Note: the PDK is modified. The flow below ran on ASAP7 with modified .lib files, in which the cells' delays, pin capacitances and power were randomly rescaled. The results are therefore not those of the original ASAP7. The other PDK files (.lef, .gds, wire RC) are unchanged.

[src/rtl/mips_pkg.sv]
// Shared fetch-path types and constants for the MIPS front end.
package mips_pkg;

   localparam int unsigned WORD_W = 32;
   localparam logic [WORD_W-1:0] PC_STEP = 32'd4;
   localparam logic [WORD_W-1:0] DEFAULT_RESET_PC = 32'h0000_0000;

   typedef struct packed {
      logic [WORD_W-1:0] pc4;
      logic [WORD_W-1:0] instr;
   } fetch_entry_t;

endpackage

[src/rtl/fetch_fifo.sv]
// Synchronous FIFO of fetch entries with flush; head data masked to zero while empty.
module fetch_fifo
   import mips_pkg::*;
#(
   parameter int unsigned DEPTH = 4
) (
   input  logic                     clk,
   input  logic                     rst,
   input  logic                     push,
   input  logic                     pop,
   input  logic                     flush,
   input  fetch_entry_t             push_data,
   output fetch_entry_t             head,
   output logic [$clog2(DEPTH):0]   count
);

   localparam int unsigned PTR_W = $clog2(DEPTH);
   localparam int unsigned CNT_W = PTR_W + 1;

   fetch_entry_t           mem_q [DEPTH];
   logic [PTR_W-1:0]       wr_ptr_q, wr_ptr_d;
   logic [PTR_W-1:0]       rd_ptr_q, rd_ptr_d;
   logic [CNT_W-1:0]       count_q, count_d;
   logic                   do_pop_c;
   logic                   do_push_c;

   // Occupancy comes from the counter so a full queue is never mistaken for empty.
   assign do_pop_c  = pop && (count_q != '0);
   assign do_push_c = push && !flush && ((count_q < CNT_W'(DEPTH)) || do_pop_c);

   always_comb begin
      wr_ptr_d = wr_ptr_q;
      rd_ptr_d = rd_ptr_q;
      count_d  = count_q;
      if (flush) begin
         wr_ptr_d = '0;
         rd_ptr_d = '0;
         count_d  = '0;
      end else begin
         if (do_push_c) wr_ptr_d = wr_ptr_q + PTR_W'(1);
         if (do_pop_c)  rd_ptr_d = rd_ptr_q + PTR_W'(1);
         case ({do_push_c, do_pop_c})
            2'b10:   count_d = count_q + CNT_W'(1);
            2'b01:   count_d = count_q - CNT_W'(1);
            default: count_d = count_q;
         endcase
      end
   end

   always_ff @(posedge clk or posedge rst) begin
      if (rst) begin
         wr_ptr_q <= '0;
         rd_ptr_q <= '0;
         count_q  <= '0;
      end else begin
         wr_ptr_q <= wr_ptr_d;
         rd_ptr_q <= rd_ptr_d;
         count_q  <= count_d;
      end
   end

   // Storage is deliberately left unreset; the head mask hides stale contents.
   always_ff @(posedge clk) begin
      if (do_push_c) mem_q[wr_ptr_q] <= push_data;
   end

   assign head  = (count_q != '0) ? mem_q[rd_ptr_q] : '0;
   assign count = count_q;

endmodule

[src/rtl/instruction_fetch_queue.sv]
// Fetch PC register and push/redirect control in front of a small instruction queue.
module instruction_fetch_queue
   import mips_pkg::*;
#(
   parameter int unsigned       DEPTH    = 4,
   parameter logic [WORD_W-1:0] RESET_PC = DEFAULT_RESET_PC
) (
   input  logic                    clk,
   input  logic                    reset,
   output logic [WORD_W-1:0]       imem_addr,
   input  logic [WORD_W-1:0]       imem_instr,
   input  logic                    redirect,
   input  logic [WORD_W-1:0]       redirect_pc,
   output logic                    out_valid,
   input  logic                    out_ready,
   output logic [WORD_W-1:0]       out_instr,
   output logic [WORD_W-1:0]       out_pc4,
   output logic [$clog2(DEPTH):0]  count
);

   localparam int unsigned CNT_W = $clog2(DEPTH) + 1;

   logic [WORD_W-1:0] pc_q, pc_d;
   logic [CNT_W-1:0]  count_c;
   logic              pop_c;
   logic              push_c;
   fetch_entry_t      push_data_c;
   fetch_entry_t      head_c;

   // A pop frees a slot in the same cycle, so a full queue can still accept a fetch.
   assign pop_c  = (count_c != '0) && out_ready;
   assign push_c = !redirect && ((count_c < CNT_W'(DEPTH)) || pop_c);

   assign push_data_c.pc4   = pc_q + PC_STEP;
   assign push_data_c.instr = imem_instr;

   always_comb begin
      pc_d = pc_q;
      if (redirect)    pc_d = {redirect_pc[WORD_W-1:2], 2'b00};
      else if (push_c) pc_d = pc_q + PC_STEP;
   end

   always_ff @(posedge clk or posedge reset) begin
      if (reset) pc_q <= RESET_PC;
      else       pc_q <= pc_d;
   end

   fetch_fifo #(
      .DEPTH (DEPTH)
   ) u_fetch_fifo (
      .clk       (clk),
      .rst       (reset),
      .push      (push_c),
      .pop       (pop_c),
      .flush     (redirect),
      .push_data (push_data_c),
      .head      (head_c),
      .count     (count_c)
   );

   assign imem_addr = pc_q;
   assign count     = count_c;
   assign out_valid = (count_c != '0);
   assign out_instr = head_c.instr;
   assign out_pc4   = head_c.pc4;

endmodule

[config.mk]
export PLATFORM = asap7
export DESIGN_NAME = instruction_fetch_queue
export DESIGN_NICKNAME = d
export VERILOG_FILES = /design/src/rtl/mips_pkg.sv /design/src/rtl/fetch_fifo.sv /design/src/rtl/instruction_fetch_queue.sv
export SDC_FILE = /design/constraint.sdc
export NUM_CORES = 1
export LEC_CHECK = 0
export BC_NLDM_LIB_FILES = /design/modified/asap7sc7p5t_AO_RVT_FF_nldm_211120.lib /design/modified/asap7sc7p5t_INVBUF_RVT_FF_nldm_220122.lib /design/modified/asap7sc7p5t_OA_RVT_FF_nldm_211120.lib /design/modified/asap7sc7p5t_SIMPLE_RVT_FF_nldm_211120.lib /design/modified/asap7sc7p5t_SEQ_RVT_FF_nldm_220123.lib
export CAP_MARGIN = 10
export CORE_MARGIN = 1
export CORE_UTILIZATION = 65
export CORNER = BC
export CTS_CLUSTER_DIAMETER = 25
export DETAILED_ROUTE_END_ITERATION = 7
export DONT_BUFFER_PORTS = 1
export HOLD_SLACK_MARGIN = 15.0
export PLACE_DENSITY = 0.91
export SLEW_MARGIN = 20
export SYNTH_ARGS = -nofsm -noshare
export SYNTH_HDL_FRONTEND = slang
export SYNTH_HIERARCHICAL = 1
export SYNTH_MINIMUM_KEEP_SIZE = 0
export SYNTH_SLANG_ARGS = --single-unit
[constraint.sdc]
# times in ps, capacitances in fF
create_clock -name clk -period 540 [get_ports clk]
set_clock_uncertainty 15 [all_clocks]
set_input_delay 81 -clock clk [delete_from_list [all_inputs] [get_ports clk]]
set_output_delay 81 -clock clk [all_outputs]
set_load 0.5 [all_outputs]
[asap7_excerpts/config.mk]
# From asap7/config.mk (excerpt)
# A value set with ?= is a default, which the design's own settings replace.
export DONT_USE_CELLS          = *x1p*_ASAP7* *xp*_ASAP7*
export DONT_USE_CELLS          += SDF* ICG*
export IO_PLACER_H             ?= M4
export IO_PLACER_V             ?= M5
export MIN_ROUTING_LAYER       ?= M2
export MIN_CLK_ROUTING_LAYER   ?= M4
export MAX_ROUTING_LAYER       ?= M7
[asap7_excerpts/tech.lef]
# From asap7/lef/asap7_tech_1x_201209.lef (excerpt)
LAYER M1
  TYPE ROUTING ;
  DIRECTION VERTICAL ;
  PITCH 0.036 ;
  WIDTH 0.018 ;
END M1
LAYER M2
  TYPE ROUTING ;
  DIRECTION HORIZONTAL ;
  WIDTH 0.018 ;
  PITCH 0.045 0.036 ;
END M2
LAYER M3
  TYPE ROUTING ;
  DIRECTION VERTICAL ;
  PITCH 0.036 ;
  WIDTH 0.018 ;
END M3
LAYER M4
  TYPE ROUTING ;
  DIRECTION HORIZONTAL ;
  PITCH 0.048 ;
  WIDTH 0.024 ;
END M4
LAYER M5
  TYPE ROUTING ;
  DIRECTION VERTICAL ;
  PITCH 0.048 ;
  WIDTH 0.024 ;
END M5
LAYER M6
  TYPE ROUTING ;
  DIRECTION HORIZONTAL ;
  PITCH 0.064 ;
  WIDTH 0.032 ;
END M6
LAYER M7
  TYPE ROUTING ;
  DIRECTION VERTICAL ;
  PITCH 0.064 ;
  WIDTH 0.032 ;
  TYPE ROUTING ;
  DIRECTION VERTICAL ;
END M7
# From asap7/lef/asap7sc7p5t_28_R_1x_220121a.lef (excerpt)
SITE asap7sc7p5t
  CLASS CORE ;
  SIZE 0.054 BY 0.270 ;
END asap7sc7p5t
[asap7_excerpts/setRC.tcl]
# From asap7/setRC.tcl (excerpt)
# kohm/um and fF/um, for estimates until the routed wires are extracted.
set_layer_rc -layer M2 -resistance 4.62311E-02 -capacitance 1.84542E-01
set_layer_rc -layer M3 -resistance 3.63251E-02 -capacitance 1.53955E-01
set_layer_rc -layer M4 -resistance 2.03083E-02 -capacitance 1.89434E-01
set_layer_rc -layer M5 -resistance 1.93005E-02 -capacitance 1.71593E-01
set_layer_rc -layer M6 -resistance 1.18619E-02 -capacitance 1.76146E-01
set_layer_rc -layer M7 -resistance 1.25311E-02 -capacitance 1.47030E-01
set_wire_rc -signal -resistance 3.23151E-02 -capacitance 1.73323E-01
set_wire_rc -clock -resistance 5.13971E-02 -capacitance 1.44549E-01
[asap7_excerpts/modified/cells.lib]
/* modified .lib: these are not the original PDK's values */
/* An excerpt, not the whole library; the values are the modified ones that the flow read. It holds,
   for a selection of cell families, the type with the most instances after synthesis of the first
   run. Some cells of the worst setup path after layout of the first run are included. Delay tables
   are given for some arcs of that path, cut to the rows and columns near its slews and loads. Where
   several tables fit an arc's edges, the slowest sets its delay; tables that set no delay on this
   path are left out. Further tables are examples, with their first few index points only. All files
   have the units and conditions of the first. Other cells, attributes and tables are omitted. */
/* /design/modified/asap7sc7p5t_AO_RVT_FF_nldm_211120.lib (modified) */
library (asap7sc7p5t_AO_RVT_FF_nldm_211120) {
  delay_model : table_lookup;
  capacitive_load_unit (1,ff);
  leakage_power_unit : "1pW";
  time_unit : "1ps";
  voltage_unit : "1V";
  nom_voltage : 0.77;
  lu_table_template (delay_template_7x7_x1) {
    variable_1 : input_net_transition;
    variable_2 : total_output_net_capacitance;
  }
  power_lut_template (power_template_7x7_x1) {
    variable_1 : input_transition_time;
    variable_2 : total_output_net_capacitance;
  }
  cell (AO21x2_ASAP7_75t_R) {
    area : 0.10206;
    leakage_power () {
      value : 181.603;
    }
    pin (Y) {
      direction : output;
      function : "(A1 * A2) + (B)";
      timing () {
        related_pin : "A1";
        timing_sense : positive_unate;
        timing_type : combinational;
        cell_rise (delay_template_7x7_x1) {
          index_1 ("5, 10, 20");
          index_2 ("1.44, 2.88");
          values ( \
            "15.8796, 18.5626", \
            "16.8617, 19.5442", \
            "18.7106, 21.3878" \
          );
        }
      }
      internal_power () {
        related_pin : "B";
        when : "(!A1 * !A2)";
        rise_power (power_template_7x7_x1) {
          index_1 ("5, 10, 20");
          index_2 ("1.44, 2.88");
          values ( \
            "0.264703, 0.277956", \
            "0.251293, 0.26148", \
            "0.25341, 0.256819" \
          );
        }
      }
    }
    pin (A1) {
      direction : input;
      capacitance : 0.489512;
    }
    pin (A2) {
      direction : input;
      capacitance : 0.502091;
    }
    pin (B) {
      direction : input;
      capacitance : 0.502291;
    }
  }
}
/* /design/modified/asap7sc7p5t_INVBUF_RVT_FF_nldm_220122.lib (modified) */
library (asap7sc7p5t_INVBUF_RVT_FF_nldm_211120) {
  lu_table_template (delay_template_7x7_x1) {
    variable_1 : input_net_transition;
    variable_2 : total_output_net_capacitance;
  }
  cell (BUFx2_ASAP7_75t_R) {
    area : 0.0729;
    leakage_power () {
      value : 154.822;
    }
    pin (Y) {
      direction : output;
      function : "A";
    }
    pin (A) {
      direction : input;
      capacitance : 0.484715;
    }
  }
  cell (BUFx6f_ASAP7_75t_R) {
    area : 0.1458;
    pin (Y) {
      direction : output;
      function : "A";
      timing () {
        related_pin : "A";
        timing_sense : positive_unate;
        timing_type : combinational;
        cell_fall (delay_template_7x7_x1) {
          index_1 ("80, 160");
          index_2 ("46.08, 92.16");
          values ( \
            "55.7347, 77.6658", \
            "67.0252, 88.8167" \
          );
        }
      }
    }
    pin (A) {
      direction : input;
      capacitance : 1.11985;
    }
  }
  cell (INVx1_ASAP7_75t_R) {
    area : 0.04374;
    leakage_power () {
      value : 55.7737;
    }
    pin (Y) {
      direction : output;
      function : "!A";
      timing () {
        related_pin : "A";
        timing_sense : negative_unate;
        timing_type : combinational;
        cell_rise (delay_template_7x7_x1) {
          index_1 ("5, 10, 20");
          index_2 ("0.72, 1.44, 2.88");
          values ( \
            "6.641, 9.16615, 14.1108", \
            "8.53086, 11.3164, 16.2388", \
            "11.2054, 14.9054, 20.7358" \
          );
        }
      }
    }
    pin (A) {
      direction : input;
      capacitance : 0.704227;
    }
  }
}
/* /design/modified/asap7sc7p5t_OA_RVT_FF_nldm_211120.lib (modified) */
library (asap7sc7p5t_OA_RVT_FF_nldm_211120) {
  lu_table_template (delay_template_7x7_x1) {
    variable_1 : input_net_transition;
    variable_2 : total_output_net_capacitance;
  }
  cell (OA211x2_ASAP7_75t_R) {
    area : 0.11664;
    leakage_power () {
      value : 160.41;
    }
    pin (Y) {
      direction : output;
      function : "(A1 * B * C) + (A2 * B * C)";
      timing () {
        related_pin : "B";
        timing_sense : positive_unate;
        timing_type : combinational;
        when : "(A1 * !A2 * C)";
        cell_rise (delay_template_7x7_x1) {
          index_1 ("20, 40");
          index_2 ("1.44, 2.88");
          values ( \
            "24.5282, 27.5739", \
            "28.0693, 31.141" \
          );
        }
      }
    }
    pin (A1) {
      direction : input;
      capacitance : 0.514108;
    }
    pin (A2) {
      direction : input;
      capacitance : 0.541898;
    }
    pin (B) {
      direction : input;
      capacitance : 0.415166;
    }
    pin (C) {
      direction : input;
      capacitance : 0.424898;
    }
  }
  cell (OA21x2_ASAP7_75t_R) {
    area : 0.10206;
    pin (Y) {
      direction : output;
      function : "(A1 * B) + (A2 * B)";
      timing () {
        related_pin : "A2";
        timing_sense : positive_unate;
        timing_type : combinational;
        cell_rise (delay_template_7x7_x1) {
          index_1 ("10, 20");
          index_2 ("1.44, 2.88");
          values ( \
            "17.5882, 20.2795", \
            "20.4779, 23.1623" \
          );
        }
      }
    }
    pin (A1) {
      direction : input;
      capacitance : 0.587439;
    }
    pin (A2) {
      direction : input;
      capacitance : 0.616065;
    }
    pin (B) {
      direction : input;
      capacitance : 0.604505;
    }
  }
}
/* /design/modified/asap7sc7p5t_SIMPLE_RVT_FF_nldm_211120.lib (modified) */
library (asap7sc7p5t_SIMPLE_RVT_FF_nldm_250407) {
  lu_table_template (delay_template_7x7) {
    variable_1 : input_net_transition;
    variable_2 : total_output_net_capacitance;
  }
  power_lut_template (power_template_7x7) {
    variable_1 : input_transition_time;
    variable_2 : total_output_net_capacitance;
  }
  cell (AND2x2_ASAP7_75t_R) {
    area : 0.08748;
    cell_leakage_power : 169.071;
    leakage_power () {
      value : 169.071;
    }
    pin (Y) {
      direction : output;
      function : "(A * B)";
      timing () {
        related_pin : "A";
        timing_sense : positive_unate;
        timing_type : combinational;
        cell_rise (delay_template_7x7) {
          index_1 ("5, 10, 20");
          index_2 ("1.44, 2.88");
          values ( \
            "22.4295, 26.2701", \
            "23.9266, 27.7635", \
            "26.5984, 30.4557" \
          );
        }
      }
    }
    pin (A) {
      direction : input;
      capacitance : 0.605114;
    }
    pin (B) {
      direction : input;
      capacitance : 0.617402;
    }
  }
  cell (NAND2x1_ASAP7_75t_R) {
    area : 0.08748;
    cell_leakage_power : 118.297;
    leakage_power () {
      value : 118.297;
    }
    pin (Y) {
      direction : output;
      function : "(!A) + (!B)";
      timing () {
        related_pin : "A";
        timing_sense : negative_unate;
        timing_type : combinational;
        cell_rise (delay_template_7x7) {
          index_1 ("80, 160, 320");
          index_2 ("0.72, 1.44");
          values ( \
            "35.072, 41.3342", \
            "49.4844, 57.7953", \
            "73.0515, 83.7139" \
          );
        }
      }
    }
    pin (A) {
      direction : input;
      capacitance : 1.01424;
    }
    pin (B) {
      direction : input;
      capacitance : 1.01572;
    }
  }
  cell (NOR2x1_ASAP7_75t_R) {
    area : 0.08748;
    cell_leakage_power : 87.6172;
    leakage_power () {
      value : 87.6172;
    }
    pin (Y) {
      direction : output;
      function : "(!A * !B)";
      timing () {
        related_pin : "A";
        timing_sense : negative_unate;
        timing_type : combinational;
        cell_rise (delay_template_7x7) {
          index_1 ("5, 10");
          index_2 ("0.72, 1.44");
          values ( \
            "6.17799, 7.89804", \
            "7.28769, 9.06264" \
          );
        }
      }
      internal_power () {
        related_pin : "B";
        rise_power (power_template_7x7) {
          index_1 ("5, 10, 20");
          index_2 ("0.72, 1.44");
          values ( \
            "0.710988, 0.727419", \
            "0.69272, 0.706346", \
            "0.689492, 0.696405" \
          );
        }
      }
    }
    pin (A) {
      direction : input;
      capacitance : 0.871552;
    }
    pin (B) {
      direction : input;
      capacitance : 0.883352;
    }
  }
  cell (OR3x1_ASAP7_75t_R) {
    area : 0.08748;
    cell_leakage_power : 114.307;
    leakage_power () {
      value : 114.307;
    }
    pin (Y) {
      direction : output;
      function : "(A) + (B) + (C)";
      timing () {
        related_pin : "A";
        timing_sense : positive_unate;
        timing_type : combinational;
        cell_rise (delay_template_7x7) {
          index_1 ("5, 10");
          index_2 ("0.72, 1.44");
          values ( \
            "11.0839, 13.3934", \
            "12.6453, 14.9577" \
          );
        }
      }
    }
    pin (A) {
      direction : input;
      capacitance : 0.53603;
    }
    pin (B) {
      direction : input;
      capacitance : 0.502813;
    }
    pin (C) {
      direction : input;
      capacitance : 0.52994;
    }
  }
  cell (TIEHIx1_ASAP7_75t_R) {
    area : 0.04374;
    cell_leakage_power : 1.21078;
    leakage_power () {
      value : 1.21078;
    }
    pin (H) {
      direction : output;
      function : "1";
    }
  }
  cell (XNOR2x2_ASAP7_75t_R) {
    area : 0.16038;
    cell_leakage_power : 277.857;
    leakage_power () {
      value : 277.857;
    }
    pin (Y) {
      direction : output;
      function : "(A * B) + (!A * !B)";
      timing () {
        related_pin : "A";
        timing_sense : non_unate;
        timing_type : combinational;
        cell_rise (delay_template_7x7) {
          index_1 ("5, 10");
          index_2 ("1.44, 2.88, 5.76");
          values ( \
            "25.9191, 28.7534, 33.8419", \
            "27.3634, 30.2044, 35.2878" \
          );
        }
      }
    }
    pin (A) {
      direction : input;
      capacitance : 0.887437;
    }
    pin (B) {
      direction : input;
      capacitance : 0.831759;
    }
  }
}
/* /design/modified/asap7sc7p5t_SEQ_RVT_FF_nldm_220123.lib (modified) */
library (asap7sc7p5t_SEQ_RVT_FF_nldm_220123) {
  lu_table_template (delay_template_7x7) {
    variable_1 : input_net_transition;
    variable_2 : total_output_net_capacitance;
  }
  power_lut_template (passive_power_template_7x1) {
    variable_1 : input_transition_time;
  }
  cell (DFFASRHQNx1_ASAP7_75t_R) {
    area : 0.37908;
    pin (QN) {
      direction : output;
      function : "IQN";
      timing () {
        related_pin : "CLK";
        timing_sense : non_unate;
        timing_type : rising_edge;
        cell_fall (delay_template_7x7) {
          index_1 ("10, 20");
          index_2 ("23.04, 46.08");
          values ( \
            "98.1339, 150.102", \
            "100.847, 152.783" \
          );
        }
      }
    }
    pin (CLK) {
      direction : input;
      capacitance : 0.422648;
    }
    pin (D) {
      direction : input;
      capacitance : 0.52368;
    }
    pin (RESETN) {
      direction : input;
      capacitance : 0.674444;
    }
    pin (SETN) {
      direction : input;
      capacitance : 0.978146;
    }
    ff (IQN,IQNN) {
      clear : "!SETN";
      clocked_on : "CLK";
      next_state : "!D";
      preset : "!RESETN";
    }
  }
  cell (DFFHQNx1_ASAP7_75t_R) {
    area : 0.2916;
    leakage_power () {
      value : 201.935;
    }
    pin (QN) {
      direction : output;
      function : "IQN";
    }
    pin (CLK) {
      direction : input;
      capacitance : 0.438488;
      internal_power () {
        when : "(!D * !QN)";
        fall_power (passive_power_template_7x1) {
          index_1 ("5, 10");
          values ( \
            "0.744537, 0.738527" \
          );
        }
      }
    }
    pin (D) {
      direction : input;
      capacitance : 0.521934;
    }
    ff (IQN,IQNN) {
      clocked_on : "CLK";
      next_state : "!D";
    }
  }
}
The following results are with the modified .lib, not the original.
* Cells and area after synthesis of the first run, for the excerpt's cell types
Cells by type:
- NOR2x1 | count 268, area of all instances 23.445 um^2
- DFFHQNx1 | count 256, area of all instances 74.650 um^2
- AO21x2 | count 224, area of all instances 22.861 um^2
- INVx1 | count 171, area of all instances 7.480 um^2
- OA211x2 | count 134, area of all instances 15.630 um^2
- NAND2x1 | count 134, area of all instances 11.722 um^2
- OA21x2 | count 76, area of all instances 7.757 um^2
- BUFx2 | count 72, area of all instances 5.249 um^2
- DFFASRHQNx1 | count 37, area of all instances 14.026 um^2
- XNOR2x2 | count 24, area of all instances 3.849 um^2
- OR3x1 | count 24, area of all instances 2.100 um^2
- AND2x2 | count 23, area of all instances 2.012 um^2
- BUFx6f | count 13, area of all instances 1.895 um^2
- TIEHIx1 | count 2, area of all instances 0.087 um^2
- other types (30) | count 214, area of all instances 29.277 um^2
- all cells | count 1672, area of all instances 222.039 um^2

* Slew, load and delay along the final worst setup path of the first run
Extracted parasitics: loads include the wires, and delays are computed at the effective capacitance, not at the whole load.
Start of the path: kind reg2out, clock arrival at the launching flip-flop 82.7 ps
Arc by arc:
- DFFASRHQNx1 | timing arc CLK->QN, edge in and out rise->fall, wire delay to the input 0.0 ps, input transition 12.3 ps, fanout 27, load capacitance 27.30 fF, cell delay 104.9 ps
- BUFx6f | timing arc A->Y, edge in and out fall->fall, wire delay to the input 6.1 ps, input transition 149.0 ps, fanout 56, load capacitance 48.94 fF, cell delay 58.7 ps
- NAND2x1 | timing arc A->Y, edge in and out fall->rise, wire delay to the input 20.1 ps, input transition 87.3 ps, fanout 1, load capacitance 0.67 fF, cell delay 36.0 ps
- OA211x2 | timing arc B->Y, edge in and out rise->rise, wire delay to the input 0.1 ps, input transition 36.2 ps, fanout 1, load capacitance 0.77 fF, cell delay 26.0 ps
- OA21x2 | timing arc A2->Y, edge in and out rise->rise, wire delay to the input 0.1 ps, input transition 10.6 ps, fanout 1, load capacitance 1.36 fF, cell delay 17.6 ps
End of the path: arrival 352.4 ps, data required time 444.0 ps, slack 91.6 ps

The following results are with the modified .lib, not the original.
==> impl_metrics.py, run 1 <==
metrics = {
    "worst_setup_path": {
        "crit_required_ps": 444,
        "critical_path_class": "reg2out",
        "cp-start-kind": "flip-flop",
        "crit_arrival_ps": 352,
        "r2r_start": "u_fetch_fifo/count[0]",
        "worstSetupEndpointType": "output pin",
        "cp_max_fo": 56,
        "critPathLaunch": "u_fetch_fifo/rd_ptr_q[0]",
    },
    "finish": {
        "seq_area_um2": 88.7,
        "fill_cells": 1452,
        "nNetsFinal": 1886,
        "syn_to_final_growth_pct": 5.82,
        "most-common-layout-cells": "268 x NOR2x1, 256 x DFFHQNx1, 224 x AO21x2",
        "multi_input_area_um2": 109,
        "drive_gt1_frac": 0.422,
        "design_area_um2": 235,
        "diodes": 0,
        "layout_commonest_cell": "NOR2x1",
    },
    "placed_design": {
        "place_congestion": 0.540,
        "dpl.hpwl_mm": 2.59,
        "preCtsSetupSlack_ps": 150,
        "dpl_cell_area_um2": 215,
        "port-buffer-count": 0,
    },
    "grt": {
        "grt_max_degree": 66,
        "grt_pass1_vias": 13600,
        "grt_use_total": 0.117,
        "grt_pass1_wl_mm": 6.53,
        "gr-total-overflow": 0,
    },
    "timing": {
        "fin_crit_sh": 0.830,
        "period_needed_ps": 448,
        "worstMarginPinSlew_ps": 207,
        "whs_ps": 19.6,
        "setup_tns_ps": 0,
        "rsz0062_at_grt": "no",
        "fmax_ghz": 2.23,
        "slew_viol_final": 0,
        "layout_setup_ws_ps": 91.6,
        "setup_viol_count_final": 0,
        "hold_viol": 0,
        "relSlewSlack": 0.353,
    },
    "status": {
        "status": "complete, no violations",
    },
    "logic_synthesis": {
        "yosysWarnings": 33,
        "synth_xor_area_frac": 0.0196,
        "avgSynthCellArea_um2": 0.133,
        "yosys.area_share.simple": 0.208,
        "synth_comb_area_leader": "compound AO/OA/AOI/OAI gates",
        "synthArstFlopShare": 0.126,
        "synth-compound-area-share": 0.262,
        "synth_fa_ha_area_frac": 0,
        "ys_seq_area_frac": 0.399,
        "syn_inst": 1672,
        "synthFlopType": "DFFHQNx1",
        "synth-seq-cells": 293,
        "synthesis.area_um2": 222,
        "synth_cell_types": 44,
    },
    "clocking": {
        "htree_levels": 2,
        "clock_sinks": 293,
        "cts-root-buf": "BUFx4",
        "clk_pin_slew_ps": 13,
        "cts_tree": "done",
        "clockBufferDepth": 3,
        "cts_resized": 0,
        "clk_latency_ps": 84,
        "tritoncts.num_buffers": 37,
    },
    "die": {
        "dieHeight_um": 20.5,
        "core_area_um2": 338,
        "initial_core_util": 0.657,
        "die_area_um2": 420,
        "rows": 68,
        "die_w_um": 20.5,
        "ioPinCount": 168,
    },
    "routing": {
        "vias": 14600,
        "totalWireLength_mm": 4.13,
        "drc": 0,
        "drt_iter0_drc": 351,
        "dr.pass1.iters": 4,
        "routedWlPerCell_um": 2.09,
        "ant_nets": 0,
        "vias_per_cell": 7.38,
    },
    "job": {
        "maxCapViolations": 0,
    },
    "min_path": {
        "min_from": "imem_instr[26]",
        "hold_path.class": "in2reg",
    },
    "power": {
        "power_leakage_uw": 0.218,
        "powerDensity_nw_per_um2": 14000,
        "ir_drop_mv": 3.08,
    },
}
per-layer routing:
| layer | track usage | routed length (um) |
|---|---|---|
| M2 | 0.263 | 1420 |
| M3 | 0.248 | 2060 |
| M4 | 0.0356 | 523 |
| M5 | 0.0235 | 119 |
| M6 | 0 | 0 |
| M7 | 0 | 1 |
critical path: stages, from the launching register on:
cell	delay, ps
DFFASRHQNx1	105
BUFx6f	59
NAND2x1	36
OA211x2	26
OA21x2	18
cells by family after synthesis:
kind of cell | Yosys count
AOI/OAI and AO/OA | 531
xor gates and xnor gates | 27
and+or+nand+nor | 504
other | 3
DFF | 293
buffers and inverters | 314
report_power, final:
| part | total (uW) | internal (uW) | switching, uW | leakage (uW) |
|---|---|---|---|---|
| clock | 651 | 402 | 249 | 0.0116 |
| combinational | 1080 | 755 | 322 | 0.149 |
| sequential | 1570 | 1350 | 220 | 0.0573 |
| total | 3300 | 2510 | 791 | 0.218 |
per-stage QoR:
step | instances | util | total power [uW]
floorplan | 1716 | - | 2540
global placement | 1750 | 0.636 | 2570
detailed placement | 1750 | 0.636 | 2590
CTS | 1968 | 0.694 | 3290
global route | 1973 | 0.695 | 3390
finish | 1973 | 0.695 | 3300
what timing repair did:
action	4_1_cts	5_1_grt
endpoints found under the setup margin	0	0
hold buffers	160	5
hold endpoints to repair	169	14
setup buffers	0	0
worst paths after layout:
check / end / slack [ps] / cells past startpoint
setup / recovery: out_instr[12] / 92 / 4
hold / removal: u_fetch_fifo/mem_q[2][26] / 20 / 3
setup reg to reg: u_fetch_fifo/mem_q[0][29] / 128 / 9
hold reg to reg: u_fetch_fifo/mem_q[1][6] / 32 / 2
max in group asynchronous: imem_addr[4] / 452 / 1
min in group asynchronous: imem_addr[31] / 25 / 1
state kept, by name, indices dropped and copies added (netlist names):
signal	flops
u_fetch_fifo/mem_q	256
imem_addr	30
u_fetch_fifo/wr_ptr_q	2
u_fetch_fifo/count	3
u_fetch_fifo/rd_ptr_q	2
synth_stat cells (4+ instances only):
cell	number	area [um^2]
OA21x2	76	7.76
DFFHQNx1	256	74.6
OR3x1	24	2.10
BUFx2	72	5.25
AO222x2	4	0.700
AND5x2	5	1.46
INVx2	5	0.292
AO221x1	4	0.583
NAND2x1	134	11.7
NOR2x1	268	23.4
BUFx3	20	1.75
BUFx4f	5	0.583
BUFx12f	28	7.35
XNOR2x2	24	3.85
OA211x2	134	15.6
AND5x1	5	0.583
OR2x2	5	0.437
AND2x2	23	2.01
DFFASRHQNx1	37	14.0
AND3x1	10	0.875
NOR3x1	5	0.802
AO31x2	8	1.87
AO21x1	51	4.46
AO22x1	11	1.44
AO21x2	224	22.9
BUFx6f	13	1.90
INVx1	171	7.48
OR4x1	14	1.43
OR5x1	5	0.583
AND4x1	4	0.408
AOI21x1	6	0.700
layout make-up:
type,instances,share of cell area
Tap cell,136,0.0169
Tie cell,47,0.00875
Inverter,176,0.0331
Clock inverter,4,0.00105
Multi-Input combinational cell,1062,0.463
Clock buffer,54,0.0328
Sequential cell,293,0.377
Timing Repair Buffer,201,0.0671
Note: power is estimated with default switching activity, not from simulation.
==> run 2, diff against run 1 <==
--- a/config.mk
+++ b/config.mk
@@ -8,13 +8,13 @@
 export BC_NLDM_LIB_FILES = /design/modified/asap7sc7p5t_AO_RVT_FF_nldm_211120.lib /design/modified/asap7sc7p5t_INVBUF_RVT_FF_nldm_220122.lib /design/modified/asap7sc7p5t_OA_RVT_FF_nldm_211120.lib /design/modified/asap7sc7p5t_SIMPLE_RVT_FF_nldm_211120.lib /design/modified/asap7sc7p5t_SEQ_RVT_FF_nldm_220123.lib
 export CAP_MARGIN = 10
 export CORE_MARGIN = 1
-export CORE_UTILIZATION = 65
+export CORE_UTILIZATION = 58
 export CORNER = BC
 export CTS_CLUSTER_DIAMETER = 25
 export DETAILED_ROUTE_END_ITERATION = 7
 export DONT_BUFFER_PORTS = 1
 export HOLD_SLACK_MARGIN = 15.0
-export PLACE_DENSITY = 0.91
+export PLACE_DENSITY = 0.86
 export SLEW_MARGIN = 20
 export SYNTH_ARGS = -nofsm -noshare
 export SYNTH_HDL_FRONTEND = slang
==> constraint.sdc (replaced) <==
# times in ps, capacitances in fF
create_clock -name clk -period 390 [get_ports clk]
set_clock_uncertainty 15 [all_clocks]
set_input_delay 58.5 -clock clk [delete_from_list [all_inputs] [get_ports clk]]
set_output_delay 58.5 -clock clk [all_outputs]
set_load 0.5 [all_outputs]
The following results are with the modified .lib, not the original.
==> impl_metrics.py, run 2 (same netlist as run 1, synthesis figures left out) <==
metrics = {
    "status": {
        "status": "complete, no violations",
    },
    "die": {
        "ioPinCount": 168,
        "core_area_um2": 379,
        "dieHeight_um": 21.6,
        "die_area_um2": 465,
        "rows": 72,
        "die_w_um": 21.6,
        "initial_core_util": 0.586,
    },
    "finish": {
        "drive_gt1_frac": 0.471,
        "fill_cells": 1590,
        "most-common-layout-cells": "333 x BUFx2, 268 x NOR2x1, 256 x DFFHQNx1",
        "layout_commonest_cell": "BUFx2",
        "syn_to_final_growth_pct": 12.0,
        "regMostFlops": "u_fetch_fifo/mem_q",
        "largest_reg_flops": 256,
        "design_area_um2": 249,
        "nNetsFinal": 2051,
        "finalNonFillerCells": 2151,
        "diodes": 0,
    },
    "timing": {
        "setup_viol_count_final": 0,
        "fin_crit_sh": 0.965,
        "slew_viol_final": 0,
        "hold_viol": 0,
        "worstMarginPinSlew_ps": 215,
        "fmax_ghz": 2.66,
        "setup_tns_ps": 0,
        "rsz0062_at_grt": "no",
        "period_needed_ps": 376,
        "relSlewSlack": 0.329,
    },
    "power": {
        "internal-power_uw": 3630,
        "p_sw_uw": 1150,
        "p_total_uw": 4780,
        "pwr-share-comb": 0.334,
        "seqPwrFrac": 0.454,
        "power_leakage_uw": 0.234,
        "clkPwrFrac": 0.212,
        "powerDensity_nw_per_um2": 19200,
        "switching_share": 0.241,
        "ir_drop_mv": 5.24,
    },
    "placed_design": {
        "place_congestion": 0.540,
        "port-buffer-count": 0,
        "dpl_cell_area_um2": 216,
        "place_inst": 1762,
        "dpl.hpwl_mm": 2.65,
    },
    "routing": {
        "routedWlPerCell_um": 2.19,
        "drc": 0,
        "vias_per_cell": 7.32,
        "drt_iter0_drc": 358,
        "dr.pass1.iters": 4,
        "totalWireLength_mm": 4.71,
        "ant_nets": 0,
        "vias": 15800,
    },
    "min_path": {
        "hold_path.class": "in2reg",
        "min_from": "imem_instr[4]",
        "holdPathEnd": "u_fetch_fifo/mem_q[2][4]",
        "whs_path_depth": 5,
    },
    "grt": {
        "grt_use_m3": 0.256,
        "grt_use_total": 0.120,
        "gr-total-overflow": 0,
        "grt_pass1_vias": 14600,
        "grt_use_m2": 0.264,
        "grt_use_m4": 0.0350,
        "top_usage_layer": "M2",
        "grt_pass1_wl_mm": 7.28,
        "grt_max_degree": 66,
    },
    "job": {
        "maxCapViolations": 0,
    },
    "clocking": {
        "tritoncts.num_buffers": 37,
        "htree_levels": 2,
        "clock_sinks": 293,
        "clk_pin_slew_ps": 13,
        "cts-root-buf": "BUFx4",
        "clk_latency_ps": 89,
        "clockBufferDepth": 3,
        "cts_tree": "done",
    },
    "worst_setup_path": {
        "rr_endpoint": "u_fetch_fifo/mem_q[0][17]",
        "crit_arrival_ps": 303,
        "critical_path_class": "reg2out",
        "crit_required_ps": 317,
        "r2r_start": "u_fetch_fifo/count[1]",
        "cp_max_fo": 55,
        "cp-start-kind": "flip-flop",
        "reg2reg_depth": 9,
        "worstSetupEndpointType": "output pin",
        "rrSetupSlack_ps": 22,
    },
}
==> run 2: per-stage QoR <==
stage / hold slack (ps) / utilization / worst slack, ps
after floorplan: 30.3 / - / 36.6
after global placement: 31.4 / 0.569 / 55.6
after detailed placement: 31.5 / 0.569 / 53.0
after CTS: 15.3 / 0.655 / 6.12
after global routing: 15.3 / 0.656 / 12.8
final: 21.1 / 0.656 / 13.5
==> run 2: how the worst max path moves through the flow <==
stage	from	to	cells past startpoint
2_1_floorplan	u_fetch_fifo/count[2]	u_fetch_fifo/wr_ptr_q[1]	12
4_1_cts	u_fetch_fifo/rd_ptr_q[1]	out_instr[16]	3
6_report	u_fetch_fifo/rd_ptr_q[0]	out_instr[3]	5
3_3_place_gp	u_fetch_fifo/count[1]	u_fetch_fifo/mem_q[3][28]	7
5_1_grt	u_fetch_fifo/count[1]	u_fetch_fifo/mem_q[3][30]	9
3_5_place_dp	u_fetch_fifo/count[1]	u_fetch_fifo/mem_q[3][7]	7
==> run 2: power by group through the flow <==
stage | Sequential [uW] | Combinational, uW | Clock (uW)
after floorplan | 2170 | 1350 | 0
after global placement | 2190 | 1370 | 0
after detailed placement | 2200 | 1380 | 0
after CTS | 2170 | 1570 | 1010
after global routing | 2190 | 1660 | 1050
final | 2170 | 1590 | 1010
==> run 2: metal layers <==
metal  wire length [um]  vias up
M4                  578      175
M2                 1610     8327
M1                    -     6130
M3                 2380     1118
M5                  145        0
M7                    0        -
M6                    0        0
==> run 2: timing repair <==
action                                  4_1_cts  5_1_grt
gates resized for setup                       0        1
setup buffers                                 0        1
hold buffers                                320        5
endpoints found under the hold margin       202        5
endpoints found under the setup margin        0       58
==> run 2: final cells by class <==
type                    count  area, um^2  area share
flip-flops and latches    293        88.7       0.357
repair buffers            366        28.2       0.113
clock inverters             6       0.350     0.00141
tie cells                  47        2.06     0.00827
well taps                 144        4.20      0.0169
clock buffers              57        8.70      0.0350
inverters                 176        7.80      0.0314
multi-input cells        1062         109       0.437
==> run 2: critical path: stages, from the launching register on <==
cell and delay, ps:
DFFASRHQNx1 40, BUFx6f 23, BUFx6f 26, NAND2x1 42
OA211x2 27, OA21x2 18
